## src/rtl/monitor_contador_pkg.sv

```systemverilog
// Shared definitions for the counter monitor: switch mode codes, FSM states
// and the active-low 7-segment glyphs (bit order g,f,e,d,c,b,a).
package monitor_contador_pkg;

  localparam logic [1:0] SOBE  = 2'b00;
  localparam logic [1:0] DESCE = 2'b01;
  localparam logic [1:0] LIVRE = 2'b10;
  localparam logic [1:0] PARA  = 2'b11;

  typedef enum logic [1:0] {
    SINC     = 2'd0,
    VERIFICA = 2'd1,
    FALHA    = 2'd2
  } estado_t;

  localparam logic [6:0] SEG_0 = 7'b1000000;
  localparam logic [6:0] SEG_1 = 7'b1111001;
  localparam logic [6:0] SEG_2 = 7'b0100100;
  localparam logic [6:0] SEG_3 = 7'b0110000;
  localparam logic [6:0] SEG_4 = 7'b0011001;
  localparam logic [6:0] SEG_5 = 7'b0010010;
  localparam logic [6:0] SEG_6 = 7'b0000010;
  localparam logic [6:0] SEG_7 = 7'b1111000;
  localparam logic [6:0] SEG_E = 7'b0000110;

endpackage

```

## src/rtl/monitor_contador_decod_7seg.sv

```systemverilog
// Combinational 3-bit to 7-segment decoder with an "E" override; polarity
// selectable so other display blocks can reuse it.
module decod_7seg
  import monitor_contador_pkg::*;
#(
  parameter bit ATIVO_BAIXO = 1'b1
) (
  input  logic [2:0] valor,
  input  logic       mostra_e,
  output logic [6:0] segmentos
);

  logic [6:0] padrao;

  always_comb begin
    padrao = SEG_0;
    if (mostra_e) begin
      padrao = SEG_E;
    end else begin
      case (valor)
        3'd0:    padrao = SEG_0;
        3'd1:    padrao = SEG_1;
        3'd2:    padrao = SEG_2;
        3'd3:    padrao = SEG_3;
        3'd4:    padrao = SEG_4;
        3'd5:    padrao = SEG_5;
        3'd6:    padrao = SEG_6;
        default: padrao = SEG_7;
      endcase
    end
  end

  // Glyph table is stored active-low; invert for common-cathode boards.
  assign segmentos = ATIVO_BAIXO ? padrao : ~padrao;

endmodule

```

## src/rtl/monitor_contador.sv

```systemverilog
// Watches a 3-bit switch-controlled counter, checks each step against the
// mode selected by the switches, and shows the sampled value on a 7-seg digit.
module monitor_contador
  import monitor_contador_pkg::*;
#(
  parameter int unsigned ERR_LIMIT       = 3,
  parameter bit          SEG_ATIVO_BAIXO = 1'b1
) (
  input  logic       clock,
  input  logic       reset,
  input  logic [1:0] chaves,
  input  logic [2:0] contador,
  output logic [6:0] segmentos,
  output logic       direcao,
  output logic       parado,
  output logic       erro,
  output logic [3:0] erros,
  output logic       falha
);

  localparam logic [3:0] LIMITE = 4'(ERR_LIMIT);

  estado_t    estado_q, estado_d;
  logic [2:0] amostra_q;
  logic [1:0] modo_ant_q;
  logic [6:0] seg_q, seg_d;
  logic       direcao_q, parado_q, erro_q, erro_d;
  logic [3:0] erros_q, erros_d;
  logic [2:0] esperado, valor_seg;
  logic       muda_modo, mostra_e;

  always_comb begin
    case (modo_ant_q)
      SOBE:    esperado = amostra_q + 3'd1;
      DESCE:   esperado = amostra_q - 3'd1;
      default: esperado = amostra_q;
    endcase
  end

  // A mode change flips the counter's value immediately, so that cycle can't
  // be judged; resynchronise first.
  assign muda_modo = (chaves != modo_ant_q) || (chaves == LIVRE);

  always_comb begin
    estado_d = estado_q;
    erro_d   = 1'b0;
    erros_d  = erros_q;
    case (estado_q)
      SINC: begin
        if (chaves != LIVRE) estado_d = VERIFICA;
      end
      VERIFICA: begin
        if (muda_modo) begin
          estado_d = SINC;
        end else if (contador != esperado) begin
          erro_d  = 1'b1;
          erros_d = (erros_q == 4'd15) ? 4'd15 : erros_q + 4'd1;
          if (erros_d >= LIMITE) estado_d = FALHA;
        end
      end
      FALHA:   estado_d = FALHA;
      default: estado_d = SINC;
    endcase
  end

  // Reset is folded into the decoder inputs so the display resets to "0"
  // in whichever polarity is configured.
  assign valor_seg = reset ? 3'd0 : amostra_q;
  assign mostra_e  = !reset && (estado_d == FALHA);

  decod_7seg #(
    .ATIVO_BAIXO(SEG_ATIVO_BAIXO)
  ) u_decod (
    .valor    (valor_seg),
    .mostra_e (mostra_e),
    .segmentos(seg_d)
  );

  always_ff @(posedge clock) begin
    seg_q <= seg_d;
    if (reset) begin
      estado_q   <= SINC;
      amostra_q  <= 3'd0;
      modo_ant_q <= SOBE;
      direcao_q  <= 1'b0;
      parado_q   <= 1'b0;
      erro_q     <= 1'b0;
      erros_q    <= 4'd0;
    end else begin
      estado_q   <= estado_d;
      amostra_q  <= contador;
      modo_ant_q <= chaves;
      direcao_q  <= (chaves == DESCE);
      parado_q   <= (chaves == PARA);
      erro_q     <= erro_d;
      erros_q    <= erros_d;
    end
  end

  assign segmentos = seg_q;
  assign direcao   = direcao_q;
  assign parado    = parado_q;
  assign erro      = erro_q;
  assign erros     = erros_q;
  assign falha     = (estado_q == FALHA);

endmodule

```

## config.mk

```make
export PLATFORM = ihp-sg13g2
export DESIGN_NAME = monitor_contador
export DESIGN_NICKNAME = d
export VERILOG_FILES = /design/src/rtl/monitor_contador_pkg.sv /design/src/rtl/monitor_contador_decod_7seg.sv /design/src/rtl/monitor_contador.sv
export SDC_FILE = /design/constraint.sdc
export NUM_CORES = 1
export LEC_CHECK = 0
export CAP_MARGIN = 20
export CORE_MARGIN = 20
export CORE_UTILIZATION = 46
export CTS_CLUSTER_SIZE = 8
export DETAILED_ROUTE_END_ITERATION = 7
export DONT_BUFFER_PORTS = 1
export GPL_TIMING_DRIVEN = 0
export HOLD_SLACK_MARGIN = 0.03
export PLACE_DENSITY_LB_ADDON = 0.08
export SLEW_MARGIN = 20
export SYNTH_ARGS = -nofsm -noshare
export SYNTH_HDL_FRONTEND = slang
export SYNTH_SLANG_ARGS = --single-unit
```

## constraint.sdc

```tcl
create_clock -name clock -period 1.35 [get_ports clock]
set_clock_uncertainty 0.05 [all_clocks]
set_input_delay 0.3375 -clock clock [delete_from_list [all_inputs] [get_ports clock]]
set_output_delay 0.3375 -clock clock [all_outputs]
set_load 0.1 [all_outputs]
```

; After elaboration in Yosys (flattened, before gate mapping)
; Index checks and enable logic that the tools add are counted.
[word_totals]
register_bits = 21
mem_count = 0
out_inout_bits = 15
romBits = 0
mem_bits_rw = 0
latch_bits = 0
[classes]
n_eq_ne = 17
div = 0
n_lt_le_gt_ge = 1
n_shift = 0
n_bitwise = 2
n_reduce_logical = 8
n_mux = 10
multipliers = 0
addsub = 3
[ops]
columns = cell, count
row1 = one-hot mux 7 bit (7 select lines), 1
row2 = "equality test 3 bit, second input constant", 3
row3 = "equality test 2 bit, second input constant", 4
row4 = 2-to-1 mux 2 bit, 4
row5 = "equality test 2 x 1 -> 1 bit, second input constant", 3
row6 = "equality test 3 x 2 -> 1 bit, second input constant", 2
row7 = one-hot mux 2 bit (3 select lines), 1
row8 = one-hot mux 3 bit (2 select lines), 1
row9 = "adder 4 x 1 -> 4 bit, second input constant", 1
row10 = "equality test 4 bit, second input constant", 1
row11 = "greater-or-equal comparator 4 x 2 -> 1 bit, second input constant", 1
row12 = zero test 2 bit, 2
row13 = 2-to-1 mux 4 bit, 1
row14 = "adder 3 x 1 -> 3 bit, second input constant", 1
row15 = "equality test 3 x 1 -> 1 bit, second input constant", 1
row16 = zero test 3 bit, 1
row17 = 2-to-1 mux 3 bit, 1
row18 = != test 3 bit, 1
row19 = AND reduction 3 bit, 1
row20 = OR reduction 3 bit, 1
row21 = "subtractor 3 x 1 -> 3 bit, second input constant", 1
row22 = != test 2 bit, 1
row23 = "!= test 2 bit, second input constant", 1
row24 = NOT 1 bit, 2
row25 = other kinds (4), 4

; Depth between registers and ports, before layout
; Gate-level depths: netlist of run 1.
[logic_depth]
word_depth = 9
ltp_mapped = 8

; Modules after synthesis
; A second synthesis of run 1 with hierarchy kept.
[hier_totals]
hier_cells = 108
area_unflattened_um2 = 1897.8
[modules_own_cells]
columns = module, cells_per_inst, n_inst, seq_area_each_um2, area_each_um2
row1 = monitor_contador, 90, 1, 1028.8, 1716.3
row2 = decod_7seg, 18, 1, 0.0, 181.4

; Least setup slack after synthesis of run 1
; OpenSTA, ideal clock, no wires.
[synth_timing]
kind = reg-to-reg
from = register estado_q[1]
to = register seg_q[6] (netlist: segmentos[6])
path_stages_with_launch = 4
setup_ns = 0.120
t_required_ns = 1.180
t_arrival_ns = 1.192
setup_slack_ns = -0.012
n_path_buf = 0
synth_period_minus_slack_ns = 1.362
path_cell_list = dfrbpq_1 nor2b_1 a21oi_2 a21o_1
[synth_via]
elab_cells_between_ends = 10
cone_classes = eq/ne: 3 / mux: 5 / reduce/logical: 2
[synth_rtl]
columns = item, line_no
row1 = start: declaration, monitor_contador.sv:23  ; estado_t estado_q, estado_d;
row2 = start signal: assignment, monitor_contador.sv:90  ; estado_q <= estado_d;
row3 = equality test 2 bit, --
row4 = named net falha, monitor_contador.sv:18  ; output logic falha
row5 = one-hot mux 2 bit (3 select lines), monitor_contador.sv:48  ; case (estado_q)
row6 = equality test 2 bit, monitor_contador.sv:69  ; assign mostra_e = !reset && (estado_d == FALHA);
row7 = logical AND 1 bit, monitor_contador.sv:69
row8 = end signal: assignment, monitor_contador.sv:80  ; seg_q <= seg_d;
row9 = end: declaration, monitor_contador.sv:26  ; logic [6:0] seg_q, seg_d;
; The timed path passes the listed nets, and every way through them passes these cells.
; A chain may end at the register's enable or synchronous reset.

; Final worst setup path of run 1
[layout_timing]
from = register amostra_q[0]
to = register erros_q[2] (netlist: erros[2])
[layout_via]
elab_chain_cells = 4
elab_cells_between_ends = 5
cone_classes = add/sub: 2 / eq/ne: 1 / mux: 1 / reduce/logical: 1
[layout_lines]
columns = item, line_no
row1 = start: declaration, monitor_contador.sv:24  ; logic [2:0] amostra_q;
row2 = start signal: assignment, monitor_contador.sv:91  ; amostra_q <= contador;
row3 = subtractor 3 x 1 -> 3 bit / adder 3 x 1 -> 3 bit (equally long branches), "monitor_contador.sv:35, monitor_contador.sv:34"
row4 = one-hot mux 3 bit (2 select lines) *, monitor_contador.sv:33  ; case (modo_ant_q)
row5 = != test 3 bit *, monitor_contador.sv:55  ; end else if (contador != esperado) begin
row6 = AND reduction 3 bit (no line) *, --
row7 = end signal: assignment, monitor_contador.sv:96  ; erros_q <= erros_d;
row8 = end: declaration, monitor_contador.sv:28  ; logic [3:0] erros_q, erros_d;
; Mark *: on every way between the ends. The rest lies on a longest branch, timed or not.

==> run summary, run 1 <==
Run status - complete, no violations
Commonest cells after routing, fill and taps aside - 21 x tiehi, 19 x dfrbpq_1, 10 x inv_1
First DRT Iteration DRCs - 45
Slowest CP cell - dfrbpq_2
Final Hold Viols - 0
DR WL Metal3 - 1260 µm
Worst VDD drop - 0.00451 V
GRT overflow - 0
Grt Metal4 use - 0
Worst-Skew Late Latency - 200 ps
Pins over their fanout limit - 0
WL Metal2 - 1700 µm
Critical Path Max Stage Delay - 210 ps
Max-cap violation count - 0
Post-Syn Area per Cell - 17.3 µm²
Count of final max-slew check failures - 0
Area of the mapped netlist - 1950 µm²
# Taps - 0
Clock Pin Slew Worst Setup and Hold Paths - 70 ps
Main combinational cell family by area after synthesis - simple AND/OR/NAND/NOR gates
Worst setup SP type - register
Dpl hpwl - 2210 µm
Top cell by count, worst path - buf_1
Vias in the first global route - 759
Most common cell after layout, fill and taps aside - tiehi
Distinct cells, synth - 28
First-pass GRT wire length - 4580 µm
F_max - 769 MHz
Layout area overhead - 15.9%
Starting Density - 0.498
Core area - 3920 µm²
Post-synthesis simple-gate area fraction - 0.234
Total chip power - 1.25 mW
WS Path Type - register to register
CTS Root Cell - buf_2
IO buf count - 0
Rows - 16
Chip height - 105 µm
Slew HR - 0.795
Utilization after layout - 0.577
Share of layout cells above drive strength 1 - 0.115
Register area share after synthesis - 0.527
Post-Syn Instances - 113
LEAKAGE - 112 nW
NumNets Final - 154
Via count - 771
Clk sinks - 21
H-tree level count - 2
Synth Register Bits - 21
Multiplexer share of the synthesized area - 0.0102
WL final - 2980 µm
WP data arrival - 1330 ps
Largest net degree at the start of global routing - 9
Vias per cell - 5.21
Busiest grt layer - Metal2
Final setup viols - 0
CP Cell Sequence - buf_1 > buf_1 > nor2b_2 > mux2_2 > a221oi_1 > a22oi_1 > buf_4 > o21ai_1 > and3_1
Crit-path max FO - 8
FILL cells - 220
Tot GR Track Use - 0.0401
Metal2 GRT Util - 0.107
RSZ-0062 raised after global routing - yes
P per Cell Area - 551 nW/µm²
RD Place Congestion - 0.472
Per-cell routed wire length - 20.1 µm
I/O pins - 22
Post-route ant nets - 0
Number of antenna violations at the first check in global routing - 0
DRC violations left - 0
Die X - 105 µm
Clock buffer count from CTS - 5
Worst-Margin Slew - 514 ps
WP data required - 1380 ps
XOR/XNOR Fraction of Synth Area - 0.0447
Tcrit/Tclk final - 0.964
Die area - 11000 µm²
Clk buf depth - 2
Diode count - 0
Compound-Gate Fraction of Synth Area - 0.125
Metal3 Resource Use GR - 0.0601
Worst setup EP type - register
Hold_buf cts - 0
Hold crit path type - input port to register
Metal4 WL - 26 µm
Min Tclk post-route - 1300 ps
Synth Warn # - 1
TritonCTS clock tree - built
Router iterations before antenna repair - 4
## logic make-up after synthesis
logic type	count (synthesis)
buffers and inverters	11
AOI/OAI and AO/OA	23
and+or+nand+nor	50
xor gates and xnor gates	6
other	1
DFF	21
muxes	1
## state kept, by name, indices dropped and copies added, names as in the netlist
register and flops:
modo_ant_q 2, parado 1, segmentos 7, direcao 1, erros 4, amostra_q 3
estado_q 2, erro 1
## through the flow
step / cell area (µm²) / instances / setup slack, ps / hold WS (ps) / setup TNS (ps)
final: 2260 / 148 / 48.9 / 133 / 0
after global routing: 2260 / 148 / -36.6 / 99.3 / -132
after CTS: 2190 / 144 / 27.1 / 125 / 0
after detailed placement: 2110 / 135 / -60.2 / 298 / -298
after global placement: 2100 / 133 / 35.5 / 297 / 0
after floorplan: 2100 / 133 / 89.5 / 268 / 0
## cell usage after synthesis
cell type   n  area, µm²
a21o_1      4       50.8
a21oi_1     8       72.6
a21oi_2     1       14.5
a221oi_1    2       29.0
a22oi_1     2       21.7
and2_1      6       54.4
and3_1      3       38.1
buf_1       1       7.26
buf_4       1       14.5
buf_8       2       47.2
dfrbpq_1   21       1030
inv_1       7       38.1
mux2_2      1       20.0
nand2_1     7       50.8
nand2b_1    3       27.2
nand3_1     2       18.1
nand3b_1    2       25.4
nand4_1     1       10.9
nor2_1      9       65.3
nor2b_1    11       99.8
nor2b_2     1       12.7
nor3_1      2       18.1
nor4_1      1       10.9
o21ai_1     6       54.4
or3_1       2       25.4
tiehi       1       7.26
xnor2_1     3       43.5
xor2_1      3       43.5
## worst paths after layout
kind                              startpoint            to  slack [ps]  cells after the start
worst max-delay path            amostra_q[0]      erros[2]          50                      9
worst min-delay path               chaves[1]       direcao         130                      1
worst max register to register  amostra_q[0]      erros[2]          50                      9
worst min register to register  amostra_q[2]  segmentos[1]         320                      2
## metal layers
layer,up-vias,share of wire
Metal5,-,0
Metal4,0,0.0087
Metal3,8,0.42
Metal2,319,0.57
Metal1,444,-
## layout make-up
cell class | count | area [µm²] | share of cell area
sequential | 21 | 1030 | 0.457
multi-input combinational | 80 | 818 | 0.362
buffer | 4 | 68.9 | 0.0305
timing repair buffer | 7 | 88.9 | 0.0393
tie | 21 | 152 | 0.0674
inverter | 7 | 38.1 | 0.0169
clock buffer | 5 | 45.4 | 0.0201
clock inverter | 3 | 16.3 | 0.00722
## critical path, delay by kind of cell, from the launching register on
kind | cells | cell delay, ps
simple gates | 2 | 160
buf+inv | 3 | 270
mux | 1 | 140
compound gates | 3 | 350
flops | 1 | 210
## where the power goes
group | internal, mW | switching (mW)
Combinational | 0.0507 | 0.0448
Sequential | 0.864 | 0.0695
Clock | 0.0807 | 0.135
Total | 0.995 | 0.250
## repair_timing
action | 4_1_cts | 5_1_grt
resized for setup | 3 | 5
setup buffers | 1 | 4
setup endpoints to repair | 11 | 12
pin swaps | 3 | 5
endpoints found under the hold margin | 0 | 0
Note: power is estimated with default switching activity, not from simulation.
==> inputs of run 2 (changes only) <==
==> constraint.sdc (replaced) <==
create_clock -name clock -period 1.3 [get_ports clock]
set_clock_uncertainty 0.05 [all_clocks]
set_input_delay 0.325 -clock clock [delete_from_list [all_inputs] [get_ports clock]]
set_output_delay 0.325 -clock clock [all_outputs]
set_load 0.1 [all_outputs]
==> run 2 against run 1 <==
  * Combinational power up 5%
  * Global-route usage unchanged
  * Critical path depth shrank 1
  * Critical endpoint is now segmentos[6]
  * Via count is 0.65% higher
  * Sequential share of layout area is 0.33 points lower
  * Non-clock buffer count is 2 higher
  * Hold slack worse by 14 ps
==> run summary, run 2 (synthesis results as in run 1) <==
Run status - complete, no violations (unchanged)
IO buf count - 0 (unchanged)
Slew HR - 0.794 (was 0.795)
Worst-Margin Slew - 518 ps (was 514 ps)
Final setup viols - 0 (unchanged)
Largest net degree at the start of global routing - 9 (unchanged)
Tot GR Track Use - 0.0401 (unchanged)
TritonCTS clock tree - built (unchanged)
DR WL Metal3 - 1230 µm (was 1260 µm)
Worst setup SP type - register (unchanged)
Hold slack final - 119 ps (was 133 ps)
Design Area, Final - 2280 µm² (was 2260 µm²)
Crit-path max FO - 8 (unchanged)
Starting Density - 0.498 (unchanged)
WP data required - 1330 ps (was 1380 ps)
Placed instance count - 135 (unchanged)
Most common cell after layout, fill and taps aside - tiehi (unchanged)
CP Cell Sequence - buf_2 > nor2b_2 > buf_1 > o21ai_1 > nand3b_1 > a21o_1 > a21oi_2 > a21o_1 (was buf_1 > buf_1 > nor2b_2 > mux2_2 > a221oi_1 > a22oi_1 > buf_4 > o21ai_1 > and3_1)
Hold path depth - 1 (unchanged)
Reg2Reg Depth - 8 (was 9)
Worst VDD drop - 0.00468 V (was 0.00451 V)
Vias in the first global route - 761 (was 759)
Reg2reg start - amostra_q[0] (unchanged)
Count of final max-slew check failures - 0 (unchanged)
CTS Root Cell - buf_2 (unchanged)
Worst-Skew Late Latency - 200 ps (about the same)
Worst reg2reg endpoint - segmentos[6] (was erros[2])
Worst Setup EP - segmentos[6] (was erros[2])
Number of antenna violations at the first check in global routing - 0 (unchanged)
H-tree level count - 2 (unchanged)
Min setup slack post-route - 8.78 ps (was 48.9 ps)
WP data arrival - 1320 ps (was 1330 ps)
Place WS - -110 ps (was -60.2 ps)
WS Path Type - register to register (unchanged)
Setup slack, reg-to-reg - 9 ps (was 50 ps)
Chip height - 105 µm (unchanged)
Slowest CP cell - dfrbpq_2 (unchanged)
Hold Path Origin - chaves[1] (unchanged)
Worst setup EP type - register (unchanged)
Tcrit/Tclk final - 0.993 (was 0.964)
First DRT Iteration DRCs - 42 (was 45)
Commonest cells after routing, fill and taps aside - 21 x tiehi, 19 x dfrbpq_1, 10 x inv_1 (unchanged)
Clk sinks - 21 (unchanged)
F_max - 774 MHz (was 769 MHz)
WL final - 2990 µm (was 2980 µm)
Share of layout cells above drive strength 1 - 0.120 (was 0.115)
Diode count - 0 (unchanged)
Dpl cell area - 2110 µm² (unchanged)
Post-route ant nets - 0 (unchanged)
Core area - 3920 µm² (unchanged)
Via count - 776 (was 771)
Layout area overhead - 16.7% (was 15.9%)
Dpl hpwl - 2210 µm (unchanged)
Rows - 16 (unchanged)
First-pass GRT wire length - 4580 µm (unchanged)
Clock buffer count from CTS - 5 (unchanged)
Metal4 WL - 28 µm (was 26 µm)
NumNets Final - 156 (was 154)
Die X - 105 µm (unchanged)
P per Cell Area - 569 nW/µm² (was 551 nW/µm²)
Top cell by count, worst path - a21o_1 (was buf_1)
Cell Count, Final, Fillers Out - 150 (was 148)
Clk buf depth - 2 (unchanged)
Hold crit path type - input port to register (unchanged)
Critical Path Max Stage Delay - 210 ps (about the same)
RD Place Congestion - 0.472 (unchanged)
RSZ-0062 raised after global routing - yes (unchanged)
WL Metal2 - 1720 µm (was 1700 µm)
Max-cap violation count - 0 (unchanged)
Pins over their fanout limit - 0 (unchanged)
Vias per cell - 5.17 (was 5.21)
Max reg flops - 7 (unchanged)
LEAKAGE - 112 nW (about the same)
I/O pins - 22 (unchanged)
DRC violations left - 0 (unchanged)
Die area - 11000 µm² (unchanged)
Router iterations before antenna repair - 4 (unchanged)
GRT overflow - 0 (unchanged)
CP startpoint - amostra_q[0] (unchanged)
Min Tclk post-route - 1290 ps (was 1300 ps)
Per-cell routed wire length - 19.9 µm (was 20.1 µm)
Final Hold Viols - 0 (unchanged)
Clock Pin Slew Worst Setup and Hold Paths - 70 ps (about the same)
# Taps - 0 (unchanged)
run 2: changes by cell type in the layout (fill, tap and decap cells not counted), sizes merged:
cell and change:
buf +2
run 2: how the worst min path moves through the flow:
| stage | endpoint | slack [ps] |
|---|---|---|
| 5_1_grt | direcao | 90 |
| 3_3_place_gp | segmentos[1] | 300 |
| 2_1_floorplan | estado_q[0] | 270 |
| 3_5_place_dp | segmentos[1] | 300 |
| 4_1_cts | direcao | 110 |
| 6_report | direcao | 120 |
run 2: worst max-delay path: cells and delay by family, from the launching register on:
kind                   cells  cell delay (ps)
and+or+nand+nor            2              220
DFF                        1              210
buffers and inverters      2              150
AOI/OAI and AO/OA          4              550
run 2: cell type report:
type,count,area (µm²)
multi-input cells,80,818
repair buffers,9,105
clock buffers,5,45.4
inverters,7,38.1
flip-flops and latches,21,1030
tie cells,21,152
fillers,219,1640
plain buffers,4,68.9
clock inverters,3,16.3
run 2: routing by layer:
metal   track usage  share of wire
Metal2        0.107           0.58
Metal5            0              0
Metal4            0         0.0094
Metal3       0.0601           0.41
run 2: per-stage QoR:
step | utilization | TNS, ps | total power, mW
floorplan | - | 0 | 1.06
global placement | 0.536 | -2.00 | 1.07
detailed placement | 0.539 | -849 | 1.07
CTS | 0.564 | 0 | 1.30
global route | 0.581 | -482 | 1.34
finish | 0.581 | 0 | 1.30
run 2: what timing repair did:
item	4_1_cts	5_1_grt
hold buffers	0	0
hold endpoints to repair	0	0
setup buffers	2	5
resized for setup	5	4
pin swaps	5	9
setup endpoints to repair	12	10
run 2: report_power, final:
part	total, mW	switching [mW]	internal (mW)
registers	0.969	0.0721	0.897
clock network	0.226	0.142	0.0838
logic	0.100	0.0465	0.0534
total	1.30	0.261	1.03
==> inputs of run 3 (changes only) <==
--- a/config.mk
+++ b/config.mk
@@ -5,6 +5,7 @@
 export SDC_FILE = /design/constraint.sdc
 export NUM_CORES = 1
 export LEC_CHECK = 0
+export ABC_AREA = 1
 export CAP_MARGIN = 20
 export CORE_MARGIN = 20
 export CORE_UTILIZATION = 46
==> run 3 against run 2 <==
  * Routed wire length rose by 0.17%
  * Setup slack better by 86 ps
  * Highest routed layer unchanged
  * Critical path type unchanged
  * Hold slack gained 24 ps
  * Register-to-register slack improved by 90 ps
  * Via count increased by 6.3%
  * Global-route usage increased by 0.26 points
  * Non-clock buffer count fell by 6
  * Power fell by 1.2%
  * Clock power about the same
  * Clock-buffer cell count unchanged
  * Critical path depth down 2
  * Utilization decreased by 2.2 points
==> run summary, run 3 <==
Design Area, Final - 2180 µm² (was 2280 µm²)
Worst-Margin Slew - 461 ps (was 518 ps)
TritonCTS clock tree - built (unchanged)
Post-Syn Area per Cell - 15.0 µm² (was 17.3 µm²)
RSZ-0062 raised after global routing - yes (unchanged)
Layout area overhead - 13.3% (was 16.7%)
Post-synth top area share - 0.536 (was 0.527)
IO buf count - 0 (unchanged)
Hold_buf cts - 0 (unchanged)
Top FF cell, synth - dfrbpq_1 (unchanged)
Most instantiated library cell after synthesis - dfrbpq_1 (unchanged)
Crit-path max FO - 6 (was 8)
P per Cell Area - 588 nW/µm² (was 569 nW/µm²)
Chip height - 105 µm (about the same)
Clock Pin Slew Worst Setup and Hold Paths - 70 ps (about the same)
Worst-Skew Late Latency - 210 ps (was 200 ps)
CTS Root Cell - buf_2 (unchanged)
RD Place Congestion - 0.490 (was 0.472)
Final Hold Viols - 0 (unchanged)
H-tree level count - 2 (unchanged)
Post-Syn Instances - 128 (was 113)
Commonest cells in the netlist - 21 x dfrbpq_1, 20 x nand2_1, 18 x inv_1 (was 21 x dfrbpq_1, 11 x nor2b_1, 9 x nor2_1)
Final setup viols - 0 (unchanged)
Die X - 105 µm (about the same)
Dpl hpwl - 2300 µm (was 2210 µm)
WL final - 2990 µm (about the same)
Register area share after synthesis - 0.536 (was 0.527)
Total chip power - 1.28 mW (was 1.30 mW)
Setup TNS - 0 ps (unchanged)
Via count - 825 (was 776)
Tcrit/Tclk final - 0.927 (was 0.993)
Min Tclk post-route - 1210 ps (was 1290 ps)
NumNets Final - 166 (was 156)
WP data required - 1330 ps (about the same)
Largest net degree at the start of global routing - 9 (unchanged)
Slowest CP cell - dfrbpq_1 (was dfrbpq_2)
GRT overflow - 0 (unchanged)
WS Path Type - register to register (unchanged)
Post-route ant nets - 0 (unchanged)
Largest area contributor in the netlist - dfrbpq_1 (unchanged)
Share of layout cells above drive strength 1 - 0.156 (was 0.120)
LEAKAGE - 114 nW (was 112 nW)
Clock buffer count from CTS - 5 (unchanged)
First DRT Iteration DRCs - 34 (was 42)
WP data arrival - 1230 ps (was 1320 ps)
# Taps - 0 (unchanged)
Slew HR - 0.816 (was 0.794)
Run status - complete, no violations (unchanged)
Diode count - 0 (unchanged)
Dpl cell area - 2080 µm² (was 2110 µm²)
Vias in the first global route - 798 (was 761)
DRC violations left - 0 (unchanged)
F_max - 830 MHz (was 774 MHz)
Hold slack final - 143 ps (was 119 ps)
Core area - 3890 µm² (was 3920 µm²)
Top cells by area, synth - dfrbpq_1 54%, nand2_1 7.6%, a21oi_1 6.1% (was dfrbpq_1 53%, nor2b_1 5.1%, a21oi_1 3.7%)
Max-cap violation count - 0 (unchanged)
Worst VDD drop - 0.00313 V (was 0.00468 V)
Hold crit path type - input port to register (unchanged)
Worst setup EP type - register (unchanged)
Synth Register Bits - 21 (unchanged)
Router iterations before antenna repair - 4 (unchanged)
Tot GR Track Use - 0.0427 (was 0.0401)
Number of antenna violations at the first check in global routing - 0 (unchanged)
Critical Path Max Stage Delay - 500 ps (was 210 ps)
Top cell by count, worst path - nand2_2 (was a21o_1)
CP Cell Sequence - inv_1 > nand3b_1 > nand3_1 > nand2_2 > nand2_2 > nand2_1 (was buf_2 > nor2b_2 > buf_1 > o21ai_1 > nand3b_1 > a21o_1 > a21oi_2 > a21o_1)
Count of final max-slew check failures - 0 (unchanged)
Commonest cells after routing, fill and taps aside - 21 x inv_1, 21 x tiehi, 19 x nand2_1 (was 21 x tiehi, 19 x dfrbpq_1, 10 x inv_1)
Clk sinks - 21 (unchanged)
Area of the mapped netlist - 1920 µm² (was 1950 µm²)
Per-cell routed wire length - 18.7 µm (was 19.9 µm)
Worst setup SP type - register (unchanged)
Starting Density - 0.493 (was 0.498)
Pins over their fanout limit - 0 (unchanged)
Distinct cells, synth - 24 (was 28)
Max reg flops - 7 (unchanged)
Rows - 16 (unchanged)
Clk buf depth - 2 (unchanged)
Vias per cell - 5.16 (was 5.17)
I/O pins - 22 (unchanged)
First-pass GRT wire length - 4850 µm (was 4580 µm)
Die area - 10900 µm² (was 11000 µm²)
Synth Warn # - 1 (unchanged)
[run 3: changes by cell type in the layout (fill, tap and decap cells not counted), sizes merged, moves of 4 or more]
cell   change
buf        -6
a21oi      +5
and2       -5
a21o       -4
nor2       +7
nand3      +5
inv       +13
nand2     +18
nor2b      -9
[run 3: path summary, 6_finish.rpt]
kind | slack, ps | end | cells after the start | start
setup reg to reg | 90 | segmentos[1] | 6 | erros[3]
hold / removal | 140 | direcao | 1 | chaves[1]
hold reg to reg | 300 | segmentos[2] | 2 | amostra_q[1]
setup / recovery | 90 | segmentos[1] | 6 | erros[3]
[run 3: where the power goes]
| part | total [mW] | switching (mW) | internal (mW) |
|---|---|---|---|
| sequential | 0.973 | 0.0741 | 0.899 |
| combinational | 0.0798 | 0.0488 | 0.0310 |
| clock | 0.228 | 0.144 | 0.0838 |
[run 3: area by class of cell]
class	count	area [µm²]
repair buffers	4	29.0
clock buffers	5	45.4
flip-flops and latches	21	1040
clock inverters	3	16.3
fillers	225	1710
tie cells	21	152
plain buffers	3	30.8
inverters	20	112
multi-input cells	83	748
[run 3: logic make-up (layout without fill, tap and decap cells)]
| kind of cell | Yosys count | in the layout | share of synthesized area |
|---|---|---|---|
| simple gates | 60 | 60 | 0.262 |
| buf+inv | 23 | 35 | 0.0747 |
| flops | 21 | 21 | 0.536 |
| compound gates | 19 | 19 | 0.0936 |
| xor+xnor | 4 | 4 | 0.0302 |
| other cells | 1 | 21 | 0.00378 |
[run 3: worst max-delay path, delay by kind of cell (launching register included)]
family	cells	cell delay [ps]
and+or+nand+nor	5	400
buffers and inverters	1	130
DFF	1	500
[run 3: what timing repair did]
action                                  4_1_cts  5_1_grt
gates resized for setup                       3        5
setup buffers                                 2        0
endpoints found under the setup margin        4       11
hold endpoints to repair                      0        0
[run 3: stage by stage]
stage,cells,setup slack [ps],util
6_report,160,94.8,0.559
3_5_place_dp,150,-34.9,0.535
4_1_cts,160,74.6,0.556
3_3_place_gp,148,9.35,0.532
2_1_floorplan,148,117,-
5_1_grt,160,-1.92,0.559
[run 3: routing by layer]
| layer | global-route usage | vias up | wire [µm] | share of wire |
|---|---|---|---|---|
| Metal4 | 0 | 0 | 72 | 0.024 |
| Metal5 | 0 | - | 0 | 0 |
| Metal1 | - | 464 | - | - |
| Metal2 | 0.105 | 343 | 1510 | 0.50 |
| Metal3 | 0.0700 | 18 | 1410 | 0.47 |
